This run uses the IHP SG13G2 PDK with a modified .lib file. The gates' delay, capacitance and power values were changed, so the results differ from those of the original IHP SG13G2. The other PDK files (.lef, .gds, wire RC) are unchanged.

`config.mk`:
```
export PLATFORM = ihp-sg13g2
export DESIGN_NAME = phrase_writer
export DESIGN_NICKNAME = d
export VERILOG_FILES = /design/src/rtl/phrase_writer_pkg.sv /design/src/rtl/phrase_writer_text_cursor.sv /design/src/rtl/phrase_writer.sv
export SDC_FILE = /design/constraint.sdc
export NUM_CORES = 1
export LEC_CHECK = 0
export BUFFER_PORTS_ARGS = -buffer_cell sg13g2_buf_2
export CAP_MARGIN = 0
export CORE_MARGIN = 22
export CORE_UTILIZATION = 47
export DETAILED_ROUTE_END_ITERATION = 8
export GPL_ROUTABILITY_DRIVEN = 0
export LIB_FILES = /design/modified/sg13g2_stdcell_typ_1p20V_25C.lib
export PLACE_DENSITY_LB_ADDON = 0.25
export SLEW_MARGIN = 10
export SYNTH_ARGS = -nofsm -noshare
export SYNTH_HDL_FRONTEND = slang
export SYNTH_HIERARCHICAL = 1
export SYNTH_SLANG_ARGS = --single-unit
```
`constraint.sdc`:
```
create_clock -name clk -period 1.8 [get_ports clk]
set_clock_uncertainty 0.05 [all_clocks]
set_input_delay 0.18 -clock clk [delete_from_list [all_inputs] [get_ports clk]]
set_output_delay 0.18 -clock clk [all_outputs]
set_load 0.01 [all_outputs]
```
`src/rtl/phrase_writer_pkg.sv`:
```
`default_nettype none
// ============================================================================
//  Module      : phrase_writer_pkg
//  Description : Shared definitions for the character-map write path and the
//                text renderer: screen geometry, command encodings, FSM
//                state encoding and the cell-address helper.
//  Revision    : 1.0 - initial release
// ============================================================================
package phrase_writer_pkg;

    // Screen geometry in 8x8 character cells (800x600 pixels)
    localparam int COLS   = 100;
    localparam int ROWS   = 75;
    localparam int CELLS  = COLS * ROWS;
    localparam int ADDR_W = 13;

    localparam logic [7:0] FILL_CHAR    = 8'h20;
    localparam logic [7:0] NEWLINE_CHAR = 8'h0A;

    // Sized versions of the geometry limits for direct comparison
    localparam logic [6:0]        COL_LAST      = 7'(COLS - 1);
    localparam logic [6:0]        ROW_LAST      = 7'(ROWS - 1);
    localparam logic [ADDR_W-1:0] ADDR_LAST     = ADDR_W'(CELLS - 1);
    localparam logic [ADDR_W-1:0] ADDR_ROW_STEP = ADDR_W'(COLS);

    typedef enum logic [1:0] {
        OP_NOP        = 2'b00,
        OP_SET_CURSOR = 2'b01,
        OP_WRITE      = 2'b10,
        OP_CLEAR      = 2'b11
    } cmd_op_e;

    typedef enum logic [1:0] {
        ST_IDLE   = 2'd0,
        ST_STREAM = 2'd1,
        ST_CLEAR  = 2'd2
    } state_e;

    // Linear cell address col + row*COLS. The multiply by 100 is written as
    // shift-adds (64 + 32 + 4), so it is tied to COLS == 100.
    function automatic logic [ADDR_W-1:0] cell_addr(input logic [6:0] col,
                                                    input logic [6:0] row);
        logic [ADDR_W-1:0] w_row;
        logic [ADDR_W-1:0] w_col;
        w_row = {{(ADDR_W-7){1'b0}}, row};
        w_col = {{(ADDR_W-7){1'b0}}, col};
        return (w_row << 6) + (w_row << 5) + (w_row << 2) + w_col;
    endfunction

endpackage
`default_nettype wire

```
`src/rtl/phrase_writer_text_cursor.sv`:
```
`default_nettype none
// ============================================================================
//  Module      : phrase_writer_text_cursor
//  Description : Text cursor holding column, row and linear cell address.
//                Supports zero, clamped load, increment (with row and screen
//                wrap) and newline. The linear address is computed once on
//                load and only stepped afterwards.
//  Ports       : clk        - system clock
//                reset      - synchronous active-low reset
//                i_zero     - move cursor to cell 0
//                i_load     - load cursor from i_load_col / i_load_row
//                i_load_col - requested column (clamped to COLS-1)
//                i_load_row - requested row (clamped to ROWS-1)
//                i_incr     - advance one cell
//                i_newline  - move to column 0 of the next row
//                o_addr     - current linear cell address
//  Revision    : 1.0 - initial release
// ============================================================================
module phrase_writer_text_cursor
    import phrase_writer_pkg::*;
(
    input  logic              clk,
    input  logic              reset,
    input  logic              i_zero,
    input  logic              i_load,
    input  logic [6:0]        i_load_col,
    input  logic [6:0]        i_load_row,
    input  logic              i_incr,
    input  logic              i_newline,
    output logic [ADDR_W-1:0] o_addr
);

    logic [6:0]        r_col;
    logic [6:0]        r_row;
    logic [ADDR_W-1:0] r_addr;

    logic [6:0] w_ld_col;
    logic [6:0] w_ld_row;

    assign w_ld_col = (i_load_col > COL_LAST) ? COL_LAST : i_load_col;
    assign w_ld_row = (i_load_row > ROW_LAST) ? ROW_LAST : i_load_row;

    always_ff @(posedge clk) begin
        if (!reset) begin
            r_col  <= '0;
            r_row  <= '0;
            r_addr <= '0;
        end else if (i_zero) begin
            r_col  <= '0;
            r_row  <= '0;
            r_addr <= '0;
        end else if (i_load) begin
            r_col  <= w_ld_col;
            r_row  <= w_ld_row;
            r_addr <= cell_addr(w_ld_col, w_ld_row);
        end else if (i_incr) begin
            if (r_addr == ADDR_LAST) begin
                r_col  <= '0;
                r_row  <= '0;
                r_addr <= '0;
            end else if (r_col == COL_LAST) begin
                r_col  <= '0;
                r_row  <= r_row + 7'd1;
                r_addr <= r_addr + 1'b1;
            end else begin
                r_col  <= r_col + 7'd1;
                r_addr <= r_addr + 1'b1;
            end
        end else if (i_newline) begin
            r_col <= '0;
            if (r_row == ROW_LAST) begin
                r_row  <= '0;
                r_addr <= '0;
            end else begin
                // Skip the rest of this row: addr - col + COLS
                r_row  <= r_row + 7'd1;
                r_addr <= r_addr + ADDR_ROW_STEP - {{(ADDR_W-7){1'b0}}, r_col};
            end
        end
    end

    assign o_addr = r_addr;

endmodule
`default_nettype wire

```
`src/rtl/phrase_writer.sv`:
```
`default_nettype none
// ============================================================================
//  Module      : phrase_writer
//  Description : Write side of the text-mode character map. Accepts cursor
//                and clear commands plus a stream of ASCII characters and
//                drives the single write port of the COLSxROWS character RAM.
//                Build option: define PHRASE_NEWLINE_EN to treat 8'h0A as a
//                newline (no write, cursor to start of next row).
//  Ports       : clk        - system clock
//                reset      - synchronous active-low reset
//                cmd_valid  / cmd_ready  / cmd_op / cmd_col / cmd_row
//                           - command channel (accepted in IDLE only)
//                char_valid / char_ready / char_data / char_last
//                           - character channel (accepted in STREAM only)
//                wr_en / wr_address / wr_data
//                           - RAM write port, one cycle after acceptance
//                busy       - high whenever not IDLE
//  Revision    : 1.0 - initial release
// ============================================================================
module phrase_writer
    import phrase_writer_pkg::*;
(
    input  logic              clk,
    input  logic              reset,
    input  logic              cmd_valid,
    output logic              cmd_ready,
    input  logic [1:0]        cmd_op,
    input  logic [6:0]        cmd_col,
    input  logic [6:0]        cmd_row,
    input  logic              char_valid,
    output logic              char_ready,
    input  logic [7:0]        char_data,
    input  logic              char_last,
    output logic              wr_en,
    output logic [ADDR_W-1:0] wr_address,
    output logic [7:0]        wr_data,
    output logic              busy
);

    state_e r_state;
    state_e w_state_next;

    logic              w_cur_zero;
    logic              w_cur_load;
    logic              w_cur_incr;
    logic              w_cur_newline;
    logic [ADDR_W-1:0] w_cur_addr;

    logic              w_wr_fire;
    logic [7:0]        w_wr_byte;

    phrase_writer_text_cursor u_cursor (
        .clk        (clk),
        .reset      (reset),
        .i_zero     (w_cur_zero),
        .i_load     (w_cur_load),
        .i_load_col (cmd_col),
        .i_load_row (cmd_row),
        .i_incr     (w_cur_incr),
        .i_newline  (w_cur_newline),
        .o_addr     (w_cur_addr)
    );

    assign cmd_ready  = (r_state == ST_IDLE);
    assign char_ready = (r_state == ST_STREAM);
    assign busy       = (r_state != ST_IDLE);

    always_comb begin
        w_state_next  = r_state;
        w_cur_zero    = 1'b0;
        w_cur_load    = 1'b0;
        w_cur_incr    = 1'b0;
        w_cur_newline = 1'b0;
        w_wr_fire     = 1'b0;
        w_wr_byte     = char_data;

        case (r_state)
            ST_IDLE: begin
                if (cmd_valid) begin
                    case (cmd_op)
                        OP_SET_CURSOR: w_cur_load = 1'b1;
                        OP_WRITE: begin
                            w_cur_load   = 1'b1;
                            w_state_next = ST_STREAM;
                        end
                        OP_CLEAR: begin
                            w_cur_zero   = 1'b1;
                            w_state_next = ST_CLEAR;
                        end
                        default: ;
                    endcase
                end
            end

            ST_STREAM: begin
                if (char_valid) begin
`ifdef PHRASE_NEWLINE_EN
                    if (char_data == NEWLINE_CHAR) begin
                        w_cur_newline = 1'b1;
                    end else begin
                        w_wr_fire  = 1'b1;
                        w_cur_incr = 1'b1;
                    end
`else
                    w_wr_fire  = 1'b1;
                    w_cur_incr = 1'b1;
`endif
                    if (char_last) begin
                        w_state_next = ST_IDLE;
                    end
                end
            end

            ST_CLEAR: begin
                w_wr_fire  = 1'b1;
                w_wr_byte  = FILL_CHAR;
                w_cur_incr = 1'b1;
                // The increment at the last cell wraps the cursor back to 0
                if (w_cur_addr == ADDR_LAST) begin
                    w_state_next = ST_IDLE;
                end
            end

            default: w_state_next = ST_IDLE;
        endcase
    end

    always_ff @(posedge clk) begin
        if (!reset) begin
            r_state    <= ST_IDLE;
            wr_en      <= 1'b0;
            wr_address <= '0;
            wr_data    <= '0;
        end else begin
            r_state <= w_state_next;
            wr_en   <= w_wr_fire;
            // Address and data hold their last value between writes
            if (w_wr_fire) begin
                wr_address <= w_cur_addr;
                wr_data    <= w_wr_byte;
            end
        end
    end

endmodule
`default_nettype wire

```
`ihp-sg13g2_excerpts/config.mk`:
```
# Some lines of ihp-sg13g2/config.mk
# The design's config.mk overrides what is set with ?=.
export DONT_USE_CELLS += \
sg13g2_lgcp_1 \
sg13g2_sighold \
sg13g2_slgcp_1 \
sg13g2_dfrbp_2
export MIN_ROUTING_LAYER    ?= Metal2
export MAX_ROUTING_LAYER    ?= Metal5
```
`ihp-sg13g2_excerpts/tech.lef`:
```
# Some lines of ihp-sg13g2/lef/sg13g2_tech.lef
LAYER Metal2
  TYPE ROUTING ;
  DIRECTION VERTICAL ;
  PITCH 0.48 ;
  WIDTH 0.20 ;
END Metal2
LAYER Metal3
  TYPE ROUTING ;
  DIRECTION HORIZONTAL ;
  PITCH 0.42 ;
  WIDTH 0.20 ;
END Metal3
LAYER Metal4
  TYPE ROUTING ;
  DIRECTION VERTICAL ;
  PITCH 0.48 ;
  WIDTH 0.20 ;
END Metal4
LAYER Metal5
  TYPE ROUTING ;
  DIRECTION HORIZONTAL ;
  PITCH 0.42 ;
  WIDTH 0.20 ;
END Metal5
# Some lines of ihp-sg13g2/lef/sg13g2_stdcell.lef
SITE CoreSite
  CLASS CORE ;
  SIZE 0.48 BY 3.78 ;
END CoreSite
```
`ihp-sg13g2_excerpts/setRC.tcl`:
```
# Some lines of ihp-sg13g2/setRC.tcl
# Resistance in kohm and capacitance in pF, per um of wire. Final timing uses extracted values instead.
set_layer_rc -layer Metal2 -resistance 2.53519E-03 -capacitance 1.69121E-04
set_layer_rc -layer Metal3 -resistance 1.54329E-03 -capacitance 1.82832E-04
set_layer_rc -layer Metal4 -resistance 6.31424E-04 -capacitance 1.66454E-04
set_layer_rc -layer Metal5 -resistance 6.84051E-04 -capacitance 8.57431E-05
set_wire_rc -signal -resistance 2.07259E-03 -capacitance 1.73072E-04
set_wire_rc -clock -resistance 2.48603E-03 -capacitance 1.44812E-04
```
`ihp-sg13g2_excerpts/modified/cells.lib`:
```
/* modified .lib (not the original values) */
/* Excerpt of the modified library that the flow read. It holds, for a selection of cell families,
   the type with the most instances after synthesis (run 1). It also covers part of the worst setup
   path after layout (run 1). Delay tables are given for some arcs of that path, cut to the rows and
   columns near its slews and loads. Where several tables fit an arc's edges, the slowest sets its
   delay; tables that set no delay on this path are left out. Further tables are examples, with
   their first few index points only. Everything else is left out. */
/* /design/modified/sg13g2_stdcell_typ_1p20V_25C.lib (modified) */
library (sg13g2_stdcell_typ_1p20V_25C) {
  delay_model : table_lookup;
  capacitive_load_unit (1,pf);
  leakage_power_unit : "1pW";
  time_unit : "1ns";
  voltage_unit : "1V";
  nom_voltage : 1.2;
  power_lut_template (POWER_7x7ds1) {
    variable_1 : input_transition_time;
    variable_2 : total_output_net_capacitance;
  }
  lu_table_template (TIMING_DELAY_7x7ds1) {
    variable_1 : input_net_transition;
    variable_2 : total_output_net_capacitance;
  }
  power_lut_template (passive_POWER_7x1ds1) {
    variable_1 : input_transition_time;
  }
  cell (sg13g2_a21oi_1) {
    area : 9.072;
    cell_leakage_power : 92.7264;
    pin (Y) {
      direction : "output";
      function : "!((A1*A2)+B1)";
      max_capacitance : 0.3;
      internal_power () {
        related_pin : "B1";
        rise_power (POWER_7x7ds1) {
          index_1 ("0.0186, 0.0966, 0.174");
          index_2 ("0.001, 0.0234, 0.039");
          values ( \
            "0.00211659, 0.00253889, 0.00249994", \
            "0.00206049, 0.00230401, 0.00234934", \
            "0.00220583, 0.00223176, 0.00228792" \
          );
        }
      }
    }
    pin (A1) {
      direction : "input";
      capacitance : 0.00271253;
      rise_capacitance : 0.00268733;
      fall_capacitance : 0.00273773;
    }
    pin (A2) {
      direction : "input";
      capacitance : 0.00274454;
      rise_capacitance : 0.00278624;
      fall_capacitance : 0.00270284;
    }
    pin (B1) {
      direction : "input";
      capacitance : 0.00259046;
      rise_capacitance : 0.00265392;
      fall_capacitance : 0.00252701;
    }
  }
  cell (sg13g2_a221oi_1) {
    area : 14.5152;
    pin (Y) {
      direction : "output";
      function : "!((A1*A2)+(B1*B2)+C1)";
      max_capacitance : 0.3;
      timing () {
        related_pin : "B1";
        timing_sense : negative_unate;
        timing_type : combinational;
        when : "(A1 * !A2 * B2 * !C1)";
        cell_rise (TIMING_DELAY_7x7ds1) {
          index_1 ("0.0186, 0.0966");
          index_2 ("0.001, 0.0234");
          values ( \
            "0.0648962, 0.201438", \
            "0.0830314, 0.221646" \
          );
        }
      }
    }
    pin (A1) {
      direction : "input";
      capacitance : 0.0026699;
      rise_capacitance : 0.00264712;
      fall_capacitance : 0.00269266;
    }
    pin (A2) {
      direction : "input";
      capacitance : 0.00270222;
      rise_capacitance : 0.00274568;
      fall_capacitance : 0.00265877;
    }
    pin (B1) {
      direction : "input";
      capacitance : 0.00263208;
      rise_capacitance : 0.00262459;
      fall_capacitance : 0.00263956;
    }
    pin (B2) {
      direction : "input";
      capacitance : 0.00271853;
      rise_capacitance : 0.00277672;
      fall_capacitance : 0.00266035;
    }
    pin (C1) {
      direction : "input";
      capacitance : 0.00257031;
      rise_capacitance : 0.00264003;
      fall_capacitance : 0.00250059;
    }
  }
  cell (sg13g2_and2_1) {
    area : 9.072;
    cell_leakage_power : 86.6943;
    pin (X) {
      direction : "output";
      function : "(A*B)";
      max_capacitance : 0.3;
      timing () {
        related_pin : "A";
        timing_sense : positive_unate;
        timing_type : combinational;
        cell_rise (TIMING_DELAY_7x7ds1) {
          index_1 ("0.0186, 0.0966, 0.174");
          index_2 ("0.001, 0.0234, 0.039");
          values ( \
            "0.0364636, 0.0742951, 0.0983318", \
            "0.054168, 0.0925348, 0.11653", \
            "0.065786, 0.104607, 0.128726" \
          );
        }
      }
    }
    pin (A) {
      direction : "input";
      capacitance : 0.00259341;
      rise_capacitance : 0.00259526;
      fall_capacitance : 0.00259155;
    }
    pin (B) {
      direction : "input";
      capacitance : 0.00258684;
      rise_capacitance : 0.00264129;
      fall_capacitance : 0.00253239;
    }
  }
  cell (sg13g2_buf_1) {
    area : 7.2576;
    cell_leakage_power : 76.1187;
    pin (X) {
      direction : "output";
      function : "A";
      max_capacitance : 0.3;
      timing () {
        related_pin : "A";
        timing_sense : positive_unate;
        timing_type : combinational;
        cell_rise (TIMING_DELAY_7x7ds1) {
          index_1 ("0.0186, 0.0966");
          index_2 ("0.001, 0.0234, 0.039");
          values ( \
            "0.0516889, 0.119928, 0.165247", \
            "0.0862933, 0.155197, 0.20059" \
          );
        }
      }
    }
    pin (A) {
      direction : "input";
      capacitance : 0.00187861;
      rise_capacitance : 0.00190297;
      fall_capacitance : 0.00185426;
    }
  }
  cell (sg13g2_dfrbpq_1) {
    area : 48.9888;
    cell_leakage_power : 469.675;
    pin (Q) {
      direction : "output";
      function : "IQ";
      max_capacitance : 0.3;
      timing () {
        related_pin : "CLK";
        timing_sense : non_unate;
        timing_type : rising_edge;
        cell_rise (TIMING_DELAY_7x7ds1) {
          index_1 ("0.0186, 0.0966");
          index_2 ("0.001, 0.0234");
          values ( \
            "0.0859716, 0.121856", \
            "0.106636, 0.142836" \
          );
        }
      }
    }
    pin (CLK) {
      direction : "input";
      capacitance : 0.00227114;
      rise_capacitance : 0.00243487;
      fall_capacitance : 0.00208012;
      internal_power () {
        rise_power (passive_POWER_7x1ds1) {
          index_1 ("0.0186, 0.0966");
          values ( \
            "0.0115991, 0.0111935" \
          );
        }
      }
    }
    pin (D) {
      direction : "input";
      capacitance : 0.00116409;
      rise_capacitance : 0.00115581;
      fall_capacitance : 0.00117237;
    }
    pin (RESET_B) {
      direction : "input";
      capacitance : 0.00417106;
      rise_capacitance : 0.0041792;
      fall_capacitance : 0.00416427;
    }
    ff (IQ,IQN) {
      clear : "RESET_B'";
      clocked_on : "CLK";
      next_state : "D";
    }
  }
  cell (sg13g2_inv_1) {
    area : 5.4432;
    cell_leakage_power : 61.1131;
    pin (Y) {
      direction : "output";
      function : "!(A)";
      max_capacitance : 0.3;
      timing () {
        related_pin : "A";
        timing_sense : negative_unate;
        timing_type : combinational;
        cell_rise (TIMING_DELAY_7x7ds1) {
          index_1 ("0.0186, 0.0966");
          index_2 ("0.001, 0.0234, 0.039");
          values ( \
            "0.0131614, 0.054334, 0.0820077", \
            "0.0254934, 0.0815226, 0.110299" \
          );
        }
      }
    }
    pin (A) {
      direction : "input";
      capacitance : 0.00272408;
      rise_capacitance : 0.00277324;
      fall_capacitance : 0.00267492;
    }
  }
  cell (sg13g2_mux2_1) {
    area : 18.144;
    cell_leakage_power : 325.167;
    pin (X) {
      direction : "output";
      function : "(!S*A0)+(S*A1)";
      max_capacitance : 0.3;
      timing () {
        related_pin : "S";
        timing_sense : negative_unate;
        timing_type : combinational;
        when : "(A0 * !A1)";
        cell_rise (TIMING_DELAY_7x7ds1) {
          index_1 ("0.0186, 0.0966");
          index_2 ("0.001, 0.0234");
          values ( \
            "0.11094, 0.177412", \
            "0.142908, 0.209481" \
          );
        }
      }
    }
    pin (A0) {
      direction : "input";
      capacitance : 0.00342008;
      rise_capacitance : 0.0034723;
      fall_capacitance : 0.00336784;
    }
    pin (A1) {
      direction : "input";
      capacitance : 0.00354807;
      rise_capacitance : 0.00360009;
      fall_capacitance : 0.00349605;
    }
    pin (S) {
      direction : "input";
      capacitance : 0.00621188;
      rise_capacitance : 0.00626881;
      fall_capacitance : 0.00615496;
    }
  }
  cell (sg13g2_nand2_1) {
    area : 7.2576;
    cell_leakage_power : 87.7452;
    pin (Y) {
      direction : "output";
      function : "!(A*B)";
      max_capacitance : 0.3;
    }
    pin (A) {
      direction : "input";
      capacitance : 0.0034054;
      rise_capacitance : 0.00345462;
      fall_capacitance : 0.00335618;
    }
    pin (B) {
      direction : "input";
      capacitance : 0.00351418;
      rise_capacitance : 0.00365332;
      fall_capacitance : 0.00337504;
    }
  }
  cell (sg13g2_nand2b_2) {
    area : 14.5152;
    pin (Y) {
      direction : "output";
      function : "!(!A_N*B)";
      max_capacitance : 0.6;
      timing () {
        related_pin : "A_N";
        timing_sense : positive_unate;
        timing_type : combinational;
        cell_rise (TIMING_DELAY_7x7ds1) {
          index_1 ("0.0186, 0.0966");
          index_2 ("0.001, 0.0468, 0.078");
          values ( \
            "0.0611104, 0.122607, 0.161792", \
            "0.0965826, 0.158645, 0.19785" \
          );
        }
      }
    }
    pin (A_N) {
      direction : "input";
      capacitance : 0.00259562;
      rise_capacitance : 0.00263387;
      fall_capacitance : 0.00255739;
    }
    pin (B) {
      direction : "input";
      capacitance : 0.00662648;
      rise_capacitance : 0.00673589;
      fall_capacitance : 0.00651707;
    }
  }
  cell (sg13g2_nand4_1) {
    area : 10.8864;
    pin (Y) {
      direction : "output";
      function : "!(A*B*C*D)";
      max_capacitance : 0.3;
      timing () {
        related_pin : "B";
        timing_sense : negative_unate;
        timing_type : combinational;
        cell_rise (TIMING_DELAY_7x7ds1) {
          index_1 ("0.0966, 0.174");
          index_2 ("0.001, 0.0234, 0.039");
          values ( \
            "0.0538983, 0.124355, 0.164309", \
            "0.0682408, 0.156128, 0.200179" \
          );
        }
      }
    }
    pin (A) {
      direction : "input";
      capacitance : 0.00338782;
      rise_capacitance : 0.00342491;
      fall_capacitance : 0.0033507;
    }
    pin (B) {
      direction : "input";
      capacitance : 0.0035522;
      rise_capacitance : 0.00366624;
      fall_capacitance : 0.00343815;
    }
    pin (C) {
      direction : "input";
      capacitance : 0.0035743;
      rise_capacitance : 0.00370334;
      fall_capacitance : 0.00344527;
    }
    pin (D) {
      direction : "input";
      capacitance : 0.00353922;
      rise_capacitance : 0.0036831;
      fall_capacitance : 0.00339536;
    }
  }
  cell (sg13g2_nor2_1) {
    area : 7.2576;
    cell_leakage_power : 58.8757;
    pin (Y) {
      direction : "output";
      function : "!(A+B)";
      max_capacitance : 0.3;
      timing () {
        related_pin : "A";
        timing_sense : negative_unate;
        timing_type : combinational;
        cell_rise (TIMING_DELAY_7x7ds1) {
          index_1 ("0.0186, 0.0966, 0.174");
          index_2 ("0.001, 0.0234");
          values ( \
            "0.0411089, 0.169459", \
            "0.0642984, 0.199959", \
            "0.0768986, 0.226572" \
          );
        }
      }
    }
    pin (A) {
      direction : "input";
      capacitance : 0.0031319;
      rise_capacitance : 0.00310255;
      fall_capacitance : 0.00316126;
    }
    pin (B) {
      direction : "input";
      capacitance : 0.00300663;
      rise_capacitance : 0.00308255;
      fall_capacitance : 0.0029307;
    }
  }
  cell (sg13g2_o21ai_1) {
    area : 9.072;
    cell_leakage_power : 78.5168;
    pin (Y) {
      direction : "output";
      function : "!((A1+A2)*B1)";
      max_capacitance : 0.3;
      timing () {
        related_pin : "A1";
        timing_sense : negative_unate;
        timing_type : combinational;
        cell_rise (TIMING_DELAY_7x7ds1) {
          index_1 ("0.0966, 0.174");
          index_2 ("0.0234, 0.039");
          values ( \
            "0.166421, 0.236387", \
            "0.184447, 0.254669" \
          );
        }
      }
      internal_power () {
        related_pin : "B1";
        rise_power (POWER_7x7ds1) {
          index_1 ("0.0186, 0.0966, 0.174");
          index_2 ("0.001, 0.0234, 0.039");
          values ( \
            "0.0017434, 0.00227209, 0.00226424", \
            "0.00158552, 0.00202911, 0.00206923", \
            "0.00173816, 0.0018802, 0.00202057" \
          );
        }
      }
    }
    pin (A1) {
      direction : "input";
      capacitance : 0.0028321;
      rise_capacitance : 0.00290991;
      fall_capacitance : 0.00275429;
    }
    pin (A2) {
      direction : "input";
      capacitance : 0.0028061;
      rise_capacitance : 0.00296313;
      fall_capacitance : 0.00264907;
    }
    pin (B1) {
      direction : "input";
      capacitance : 0.00269609;
      rise_capacitance : 0.00277168;
      fall_capacitance : 0.0026205;
    }
  }
  cell (sg13g2_or2_1) {
    area : 9.072;
    cell_leakage_power : 97.6607;
    pin (X) {
      direction : "output";
      function : "(A+B)";
      max_capacitance : 0.3;
      timing () {
        related_pin : "A";
        timing_sense : positive_unate;
        timing_type : combinational;
        cell_fall (TIMING_DELAY_7x7ds1) {
          index_1 ("0.0186, 0.0966");
          index_2 ("0.001, 0.0234");
          values ( \
            "0.062128, 0.105442", \
            "0.081799, 0.125664" \
          );
        }
      }
    }
    pin (A) {
      direction : "input";
      capacitance : 0.00222187;
      rise_capacitance : 0.00221337;
      fall_capacitance : 0.00223037;
    }
    pin (B) {
      direction : "input";
      capacitance : 0.00206741;
      rise_capacitance : 0.00211406;
      fall_capacitance : 0.00202074;
    }
  }
  cell (sg13g2_tiehi) {
    area : 7.2576;
    cell_leakage_power : 55.7435;
    pin (L_HI) {
      direction : "output";
      function : "1";
    }
  }
  cell (sg13g2_xnor2_1) {
    area : 14.5152;
    cell_leakage_power : 202.558;
    pin (Y) {
      direction : "output";
      function : "!(A^B)";
      max_capacitance : 0.3;
      timing () {
        related_pin : "A";
        timing_sense : non_unate;
        timing_type : combinational;
        cell_rise (TIMING_DELAY_7x7ds1) {
          index_1 ("0.0186, 0.0966, 0.174");
          index_2 ("0.001, 0.0234");
          values ( \
            "0.0326377, 0.111849", \
            "0.0491627, 0.13115", \
            "0.0594283, 0.14782" \
          );
        }
      }
    }
    pin (A) {
      direction : "input";
      capacitance : 0.00494718;
      rise_capacitance : 0.00497638;
      fall_capacitance : 0.00491797;
    }
    pin (B) {
      direction : "input";
      capacitance : 0.00447771;
      rise_capacitance : 0.00449646;
      fall_capacitance : 0.00445897;
    }
  }
}
```
The following results are with the modified .lib, not the original.
# --- Cells and area after synthesis (run 1), for the excerpt's cell types ---
synth_cells_by_type:
  columns: ["cell", "n", "total_area_um2"]
  rows:
  - ["o21ai_1", 77, 698.5]
  - ["nor2_1", 57, 413.7]
  - ["nand2_1", 54, 391.9]
  - ["dfrbpq_1", 51, 2498.4]
  - ["a21oi_1", 50, 453.6]
  - ["buf_1", 39, 283.0]
  - ["and2_1", 33, 299.4]
  - ["inv_1", 32, 174.2]
  - ["mux2_1", 21, 381.0]
  - ["xnor2_1", 21, 304.8]
  - ["nand4_1", 15, 163.3]
  - ["a221oi_1", 14, 203.2]
  - ["or2_1", 5, 45.4]
  - ["nand2b_2", 2, 29.0]
  - ["tiehi", 2, 14.5]
  - ["types not in the excerpt (22)", 197, 2235.9]
  - ["total", 670, 8590.0]

# --- Slew, load and delay along the final worst setup path (run 1) ---
# Extracted parasitics: loads include the wires, and delays are computed at the effective capacitance, not at the whole load.
layout_path_start:
  path_type: "input to register"
  port_arrival_ns: 0.1800
layout_path_arcs:
  columns: ["cell", "arc", "edges", "input_wire_delay_ns", "input_transition_ns", "fanout", "load_cap_pF", "arc_delay_ns"]
  rows:
  - ["buf_2", "A->X", "fall->fall", 0.0000, 0.0001, 5, 0.0231, 0.0850]
  - ["or2_1", "A->X", "fall->fall", 0.0004, 0.0485, 4, 0.0201, 0.1066]
  - ["a21oi_2", "B1->Y", "fall->rise", 0.0002, 0.0528, 4, 0.0216, 0.0780]
  - ["nand2b_2", "A_N->Y", "rise->rise", 0.0003, 0.0775, 6, 0.0253, 0.1206]
  - ["nand4_1", "C->Y", "rise->fall", 0.0003, 0.0613, 2, 0.0102, 0.1501]
  - ["o21ai_1", "A1->Y", "fall->rise", 0.0001, 0.1324, 6, 0.0283, 0.1963]
  - ["nand4_1", "B->Y", "rise->fall", 0.0006, 0.1974, 1, 0.0061, 0.1487]
  - ["nand4_1", "B->Y", "fall->rise", 0.0001, 0.1077, 2, 0.0090, 0.0820]
  - ["buf_1", "A->X", "rise->rise", 0.0001, 0.0616, 3, 0.0158, 0.1159]
  - ["nand2_1", "B->Y", "rise->fall", 0.0001, 0.0754, 2, 0.0120, 0.0929]
  - ["mux2_1", "S->X", "fall->rise", 0.0000, 0.0902, 1, 0.0048, 0.1517]
  - ["nand2_1", "B->Y", "rise->fall", 0.0000, 0.0369, 1, 0.0050, 0.0521]
  - ["a221oi_1", "B1->Y", "fall->rise", 0.0000, 0.0493, 1, 0.0032, 0.0852]
layout_path_end:
  t_arrival_ns: 1.6475
  required_ns: 1.9127
  setup_slack_ns: 0.2652

The following results are with the modified .lib, not the original.
==> run metrics, run 1 <==
total routing resource utilization after global routing=0.07545; layout cell share with drive strength beyond 1=0.09819; chip height=179.2 um; relative slew slack=0.8617; share of the clock period used by the worst path after layout=0.8527; worst skew pair latency=0.24 ns; final critical path time including I/O delays and setup=1.535 ns; part of the Yosys area used for sequential elements=0.2909; Yosys top cell area share=0.2909; Fin. Hold Viols=0; average wire length per cell after detail routing=23.50 um; Static Leak=518.8 nW; width of the die=179.2 um; flip-flop and latch count after synthesis=51; clock-pin transition on the worst setup and hold timing paths=0.05 ns; required time of the critical path=1.91 ns; number of tap cells inserted=0; total wirelength of the detailed-routed design=18,190 um; number of cells produced by synthesis=670; buffers added on ports=53; highest fanout seen on the critical path=6; GR Metal4 Demand/Resource=0.003017; total negative slack for setup checks=0 ns; initial cell density of the core=0.4814; Metal2 usage in global routing=0.1885; syn avg cell area=12.82 sq um; count of hold-fix buffers inserted at cts=0; Max Transition Viols Final=0; Core Rows=35; most used cell along the critical path=sg13g2_nand4_1; Layout area overhead=8.173%; TritonCTS clock tree=done; most common cell in the netlist=sg13g2_o21ai_1; Metal3 track demand over resource=0.1188; leading post-synthesis cells by cell area=sg13g2_dfrbpq_1 (29%), sg13g2_o21ai_1 (8.1%), sg13g2_a21oi_1 (5.3%); pin slew with the least headroom to its limit=0.3467 ns; most congested layer reported by global routing=Metal2; root buffer cell=sg13g2_buf_4; placement-stage cell area=0.009117 sq mm; arrival time worst endpoint=1.65 ns; type of origin of the critical path=input pin; Commonest cells post-synth=sg13g2_o21ai_1 (77), sg13g2_nor2_1 (57), sg13g2_nand2_1 (54); post-cts resize count=0; diodes inserted=0; Post-Synthesis Cell Area=0.008591 sq mm; maximum number of pins on one net before global-route repair=9; NumNets Final=800; IR Drop Worst-Case VDD=6222 uV; status=complete, no violations; power density cells=324.6 mW/mm^2; Max Cap Viol=0; critical setup path kind=in -> reg; CTS H-tree depth=3; Clock Sinks=51; post-route antenna net violation count=0; sum of net half-perimeters after detailed placement=14,610 um; kind of path behind the tightest hold check=in -> reg; number of design rule violations left after detail routing=0; via count of the first global-routing pass=4,662; Final setup viols=0; total CTS buffers=9; maximum achievable frequency=651.5 MHz; boundary pin count=54; highest cell delay on the worst timing path=0.20 ns; critical path, cell by cell=buf_2, or2_1, a21oi_2, nand2b_2, nand4_1, o21ai_1, nand4_1, nand4_1, buf_1, nand2_1, mux2_1, nand2_1, a221oi_1; post-route cell area=0.009293 sq mm; cell accounting for the most synthesized area=sg13g2_dfrbpq_1; wire length of the first global-routing pass=28,330 um; total via count in the routed design=4,861; total power draw=3.017 mW; Via-to-Cell Ratio=6.280; synth warn=4; number of buffers between clock root and the deepest sink=2; library cells used by synthesis=37; drt first pass iters=4; standard cell core area=0.01784 sq mm; antenna violations before repair=0; GR Overflow Total=0; crit end category=flop; DRC violation total after the first TritonRoute iteration=317; number of max-fanout violations in the final report=0; prevailing post-synth register cell=sg13g2_dfrbpq_1; overall die area=0.03211 sq mm; post-CTS repair timing setup buffer count=0; unrepaired setup endpoints after global routing=no; highest-delay cell along the critical path=sg13g2_o21ai_1
==> sequential cells by signal, indices dropped and copies added (netlist names) <==
signal and count:
wr_data 8, u_cursor/o_addr 13, u_cursor/r_row 7, wr_en 1
wr_address 13, r_state 2, u_cursor/r_col 7
==> per-stage QoR <==
step | setup WS [ns] | hold WS (ns) | cells | util
floorplan | 0.2584 | 0.1227 | 720 | -
global placement | 0.1455 | 0.1236 | 760 | 0.5109
detailed placement | 0.07045 | 0.1307 | 760 | 0.5109
CTS | 0.3163 | 0.03626 | 774 | 0.5208
global route | 0.1343 | 0.03866 | 774 | 0.5208
finish | 0.2652 | 0.04816 | 774 | 0.5208
==> cell usage in the layout, fill, tap and decap left out, types with 15 or more instances in the layout <==
| cell type | count |
|---|---|
| sg13g2_o21ai_1 | 77 |
| sg13g2_buf_2 | 59 |
| sg13g2_nor2_1 | 57 |
| sg13g2_nand2_1 | 54 |
| sg13g2_buf_1 | 54 |
| sg13g2_dfrbpq_1 | 51 |
| sg13g2_tiehi | 51 |
| sg13g2_a21oi_1 | 50 |
| sg13g2_and2_1 | 33 |
| sg13g2_inv_1 | 32 |
| sg13g2_a22oi_1 | 32 |
| sg13g2_nand2b_1 | 24 |
| sg13g2_mux2_1 | 21 |
| sg13g2_xnor2_1 | 21 |
| sg13g2_nor2b_1 | 20 |
| sg13g2_nand3_1 | 20 |
| sg13g2_nor3_1 | 16 |
| sg13g2_nand4_1 | 15 |
==> cells by family (layout without fill, tap and decap cells) <==
| family | count (synthesis) | in the layout | share of synthesized area |
|---|---|---|---|
| other | 3 | 53 | 0.002535 |
| muxes | 21 | 21 | 0.04436 |
| buffers and inverters | 101 | 155 | 0.1048 |
| AOI/OAI and AO/OA | 188 | 188 | 0.2208 |
| xor gates and xnor gates | 35 | 35 | 0.05914 |
| DFF | 51 | 51 | 0.2909 |
| and+or+nand+nor | 271 | 271 | 0.2775 |
==> area by class of cell <==
cell class	instances	area [sq um]
sequential	51	2498
multi-input combinational	515	5171
fill	1124	8551
tie	53	384.7
inverter	33	181.4
clock buffer	14	176.0
timing repair buffer	108	881.8
==> report_power, final <==
group          switching, mW  internal (mW)
logic                  0.465          0.336
clock network          0.237          0.197
registers             0.0722           1.71
==> routing by layer <==
layer	up-vias	wire length, um
Metal1	2490	-
Metal4	0	963
Metal3	142	7992
Metal5	-	0
Metal2	2229	9230
==> worst paths after layout <==
| path | slack (ns) | cells after the start | start | end |
|---|---|---|---|---|
| setup / recovery | 0.27 | 13 | cmd_row[4] | u_cursor/o_addr[9]$_SDFFE_PP0P_ |
| hold / removal | 0.05 | 3 | reset | r_state[1]$_SDFFE_PN0P_ |
| setup reg to reg | 0.30 | 11 | u_cursor/o_addr[8]$_SDFFE_PP0P_ | u_cursor/r_row[5]$_SDFFE_PP0P_ |
| hold reg to reg | 0.14 | 2 | wr_data[5]$_SDFFE_PN0P_ | wr_data[5]$_SDFFE_PN0P_ |
==> worst max-delay path: cells and delay by family <==
kind	cells	cell delay, ns
AO/OA/AOI/OAI	3	0.37
AND/OR/NAND/NOR	7	0.75
multiplexers	1	0.15
buffers and inverters	2	0.20
Note: power is estimated with default switching activity, not from simulation.
==> run 2: changes to the inputs <==
Settings changed: CTS_CLUSTER_SIZE set to 5, PLACE_DENSITY set to 0.65, PLACE_DENSITY_LB_ADDON 0.25 to not set.
The following results are with the modified .lib, not the original.
==> run metrics, run 2 (synthesized netlist as in run 1, its figures left out) <==
buffers added on ports=53 (unchanged); Max Cap Viol=0 (unchanged); critical setup path kind=in -> reg; count of hold-fix buffers inserted at cts=0 (unchanged); DRC violation total after the first TritonRoute iteration=371 (+17%); chip height=179.2 um (unchanged); antenna violations before repair=0 (unchanged); wire length of the first global-routing pass=29,460 um (+4.0%); worst slack on hold paths=0.05782 ns (+0.009665 ns); final critical path time including I/O delays and setup=1.500 ns (-0.03464 ns); number of design rule violations left after detail routing=0 (unchanged); FF-to-FF path depth=12 (+1); number of max-fanout violations in the final report=0 (unchanged); pin slew with the least headroom to its limit=0.2792 ns (-0.06755 ns); power density cells=324.6 mW/mm^2 (about the same); average wire length per cell after detail routing=23.91 um (+1.8%); Max Transition Viols Final=0 (unchanged); maximum achievable frequency=666.6 MHz (+2.3%); Final setup viols=0 (unchanged); Via-to-Cell Ratio=6.261 (-0.31%); via count of the first global-routing pass=4,789 (+2.7%); share of the clock period used by the worst path after layout=0.8334 (-0.01924); post-cts resize count=0 (unchanged); total CTS buffers=9 (unchanged); critical register-to-register path startpoint=r_state[0]$_SDFFE_PN0P_; kind of path behind the tightest hold check=in -> reg; crit path to=u_cursor/o_addr[9]$_SDFFE_PP0P_; width of the die=179.2 um (unchanged); capturing point of the worst reg2reg path=u_cursor/r_col[1]$_SDFFE_PP0P_; maximum number of pins on one net before global-route repair=9 (unchanged); standard cell core area=0.01784 sq mm (unchanged); drt first pass iters=5 (+1); utilization after layout=0.5214 (+0.0006100); type of origin of the critical path=input pin; most frequent standard cell in the layout excluding fill and tap cells=sg13g2_o21ai_1; Clock Sinks=51 (unchanged); sum of net half-perimeters after detailed placement=15,000 um (+2.7%); root buffer cell=sg13g2_buf_4; status=complete, no violations; GR Overflow Total=0 (unchanged); post-route antenna net violation count=0 (unchanged); unrepaired setup endpoints after global routing=no; reg-to-reg setup timing slack=0.32 ns (+0.02 ns); CTS H-tree depth=3 (unchanged); arrival time worst endpoint=1.63 ns (-0.02 ns); post-CTS repair timing setup buffer count=0 (unchanged); Fin. Hold Viols=0 (unchanged); total wirelength of the detailed-routed design=18,530 um (+1.9%); Layout area overhead=8.300%; total routing resource utilization after global routing=0.07852 (+0.003064); relative slew slack=0.8887 (+0.02694); diodes inserted=0 (unchanged); NumNets Final=801 (+0.13%); required time of the critical path=1.93 ns (+0.02 ns); commonest cells after routing, fill and taps aside=sg13g2_o21ai_1 (77), sg13g2_buf_2 (61), sg13g2_nor2_1 (57); wire length on Metal3=8398 um (+5.1%); boundary pin count=54 (unchanged); Routed Metal2 length=9442 um (+2.3%); layout cell share with drive strength beyond 1=0.1006 (+0.002454); highest fanout seen on the critical path=8 (+2); number of tap cells inserted=0 (unchanged); Static Leak=528.9 nW (+1.9%); beginning of the critical path=cmd_row[4]; total via count in the routed design=4,852 (-0.19%); Core Rows=35 (unchanged); total negative slack for setup checks=0 ns (unchanged); TritonCTS clock tree=done; number of buffers between clock root and the deepest sink=2 (unchanged); fillcell total=1,069 (-4.9%); IR Drop Worst-Case VDD=6726 uV (+8.1%); initial cell density of the core=0.4814 (unchanged); crit end category=flop; overall die area=0.03211 sq mm (unchanged); worst skew pair latency=0.25 ns (about the same); total length of routed Metal4 wires=662 um (-31%); clock-pin transition on the worst setup and hold timing paths=0.06 ns (about the same)
## run 2: changes by cell type in the layout (fill, tap and decap cells not counted)
cell / previous run / this run
sg13g2_buf_2: 59 / 61
sg13g2_buf_1: 54 / 53
## run 2: stage by stage
| stage | total power [mW] | setup slack (ns) | std cells | area [sq um] |
|---|---|---|---|---|
| finish | 3.020 | 0.2998 | 775 | 9304 |
| global route | 3.176 | 0.1653 | 775 | 9304 |
| CTS | 3.031 | 0.3205 | 775 | 9304 |
| detailed placement | 2.593 | 0.06396 | 761 | 9128 |
| global placement | 2.570 | 0.1579 | 761 | 9128 |
| floorplan | 2.429 | 0.2584 | 720 | 8954 |
## run 2: metal layers
layer	share of wire	global-route usage	up-vias
Metal5	0.0015	0	-
Metal4	0.036	0.003161	3
Metal3	0.45	0.1265	151
Metal2	0.51	0.1924	2208
Metal1	-	-	2490
## run 2: power breakdown
part | switching, mW | internal, mW | total [mW]
clock | 0.240 | 0.197 | 0.437
sequential | 0.0712 | 1.71 | 1.78
combinational | 0.466 | 0.336 | 0.802
total | 0.777 | 2.24 | 3.02
## run 2: layout make-up
| class | count | area, sq um | share of cell area |
|---|---|---|---|
| Inverter | 33 | 181.4 | 0.01950 |
| Clock buffer | 14 | 176.0 | 0.01892 |
| Timing Repair Buffer | 109 | 892.7 | 0.09594 |
| Tie cell | 53 | 384.7 | 0.04134 |
| Multi-Input combinational cell | 515 | 5171 | 0.5558 |
| Sequential cell | 51 | 2498 | 0.2685 |
## run 2: worst min path at each step
stage,start,endpoint,cells past startpoint
floorplan,u_cursor/r_row[6]$_SDFFE_PP0P_,u_cursor/r_row[6]$_SDFFE_PP0P_,2
global placement,wr_data[5]$_SDFFE_PN0P_,wr_data[5]$_SDFFE_PN0P_,2
detailed placement,wr_data[5]$_SDFFE_PN0P_,wr_data[5]$_SDFFE_PN0P_,2
CTS,char_last,r_state[0]$_SDFFE_PN0P_,3
global route,cmd_valid,r_state[0]$_SDFFE_PN0P_,3
finish,char_last,r_state[0]$_SDFFE_PN0P_,3
## run 2: worst max-delay path, cell delays in order
cell and delay, ns:
sg13g2_buf_2 0.07, sg13g2_buf_1 0.17, sg13g2_nor2b_2 0.20, sg13g2_nand2_1 0.10, sg13g2_nor2b_1 0.09, sg13g2_xnor2_1 0.11, sg13g2_nand4_1 0.13, sg13g2_nand4_1 0.08
sg13g2_buf_1 0.12, sg13g2_nand2_1 0.10, sg13g2_mux2_1 0.15, sg13g2_nand2_1 0.05, sg13g2_a221oi_1 0.09
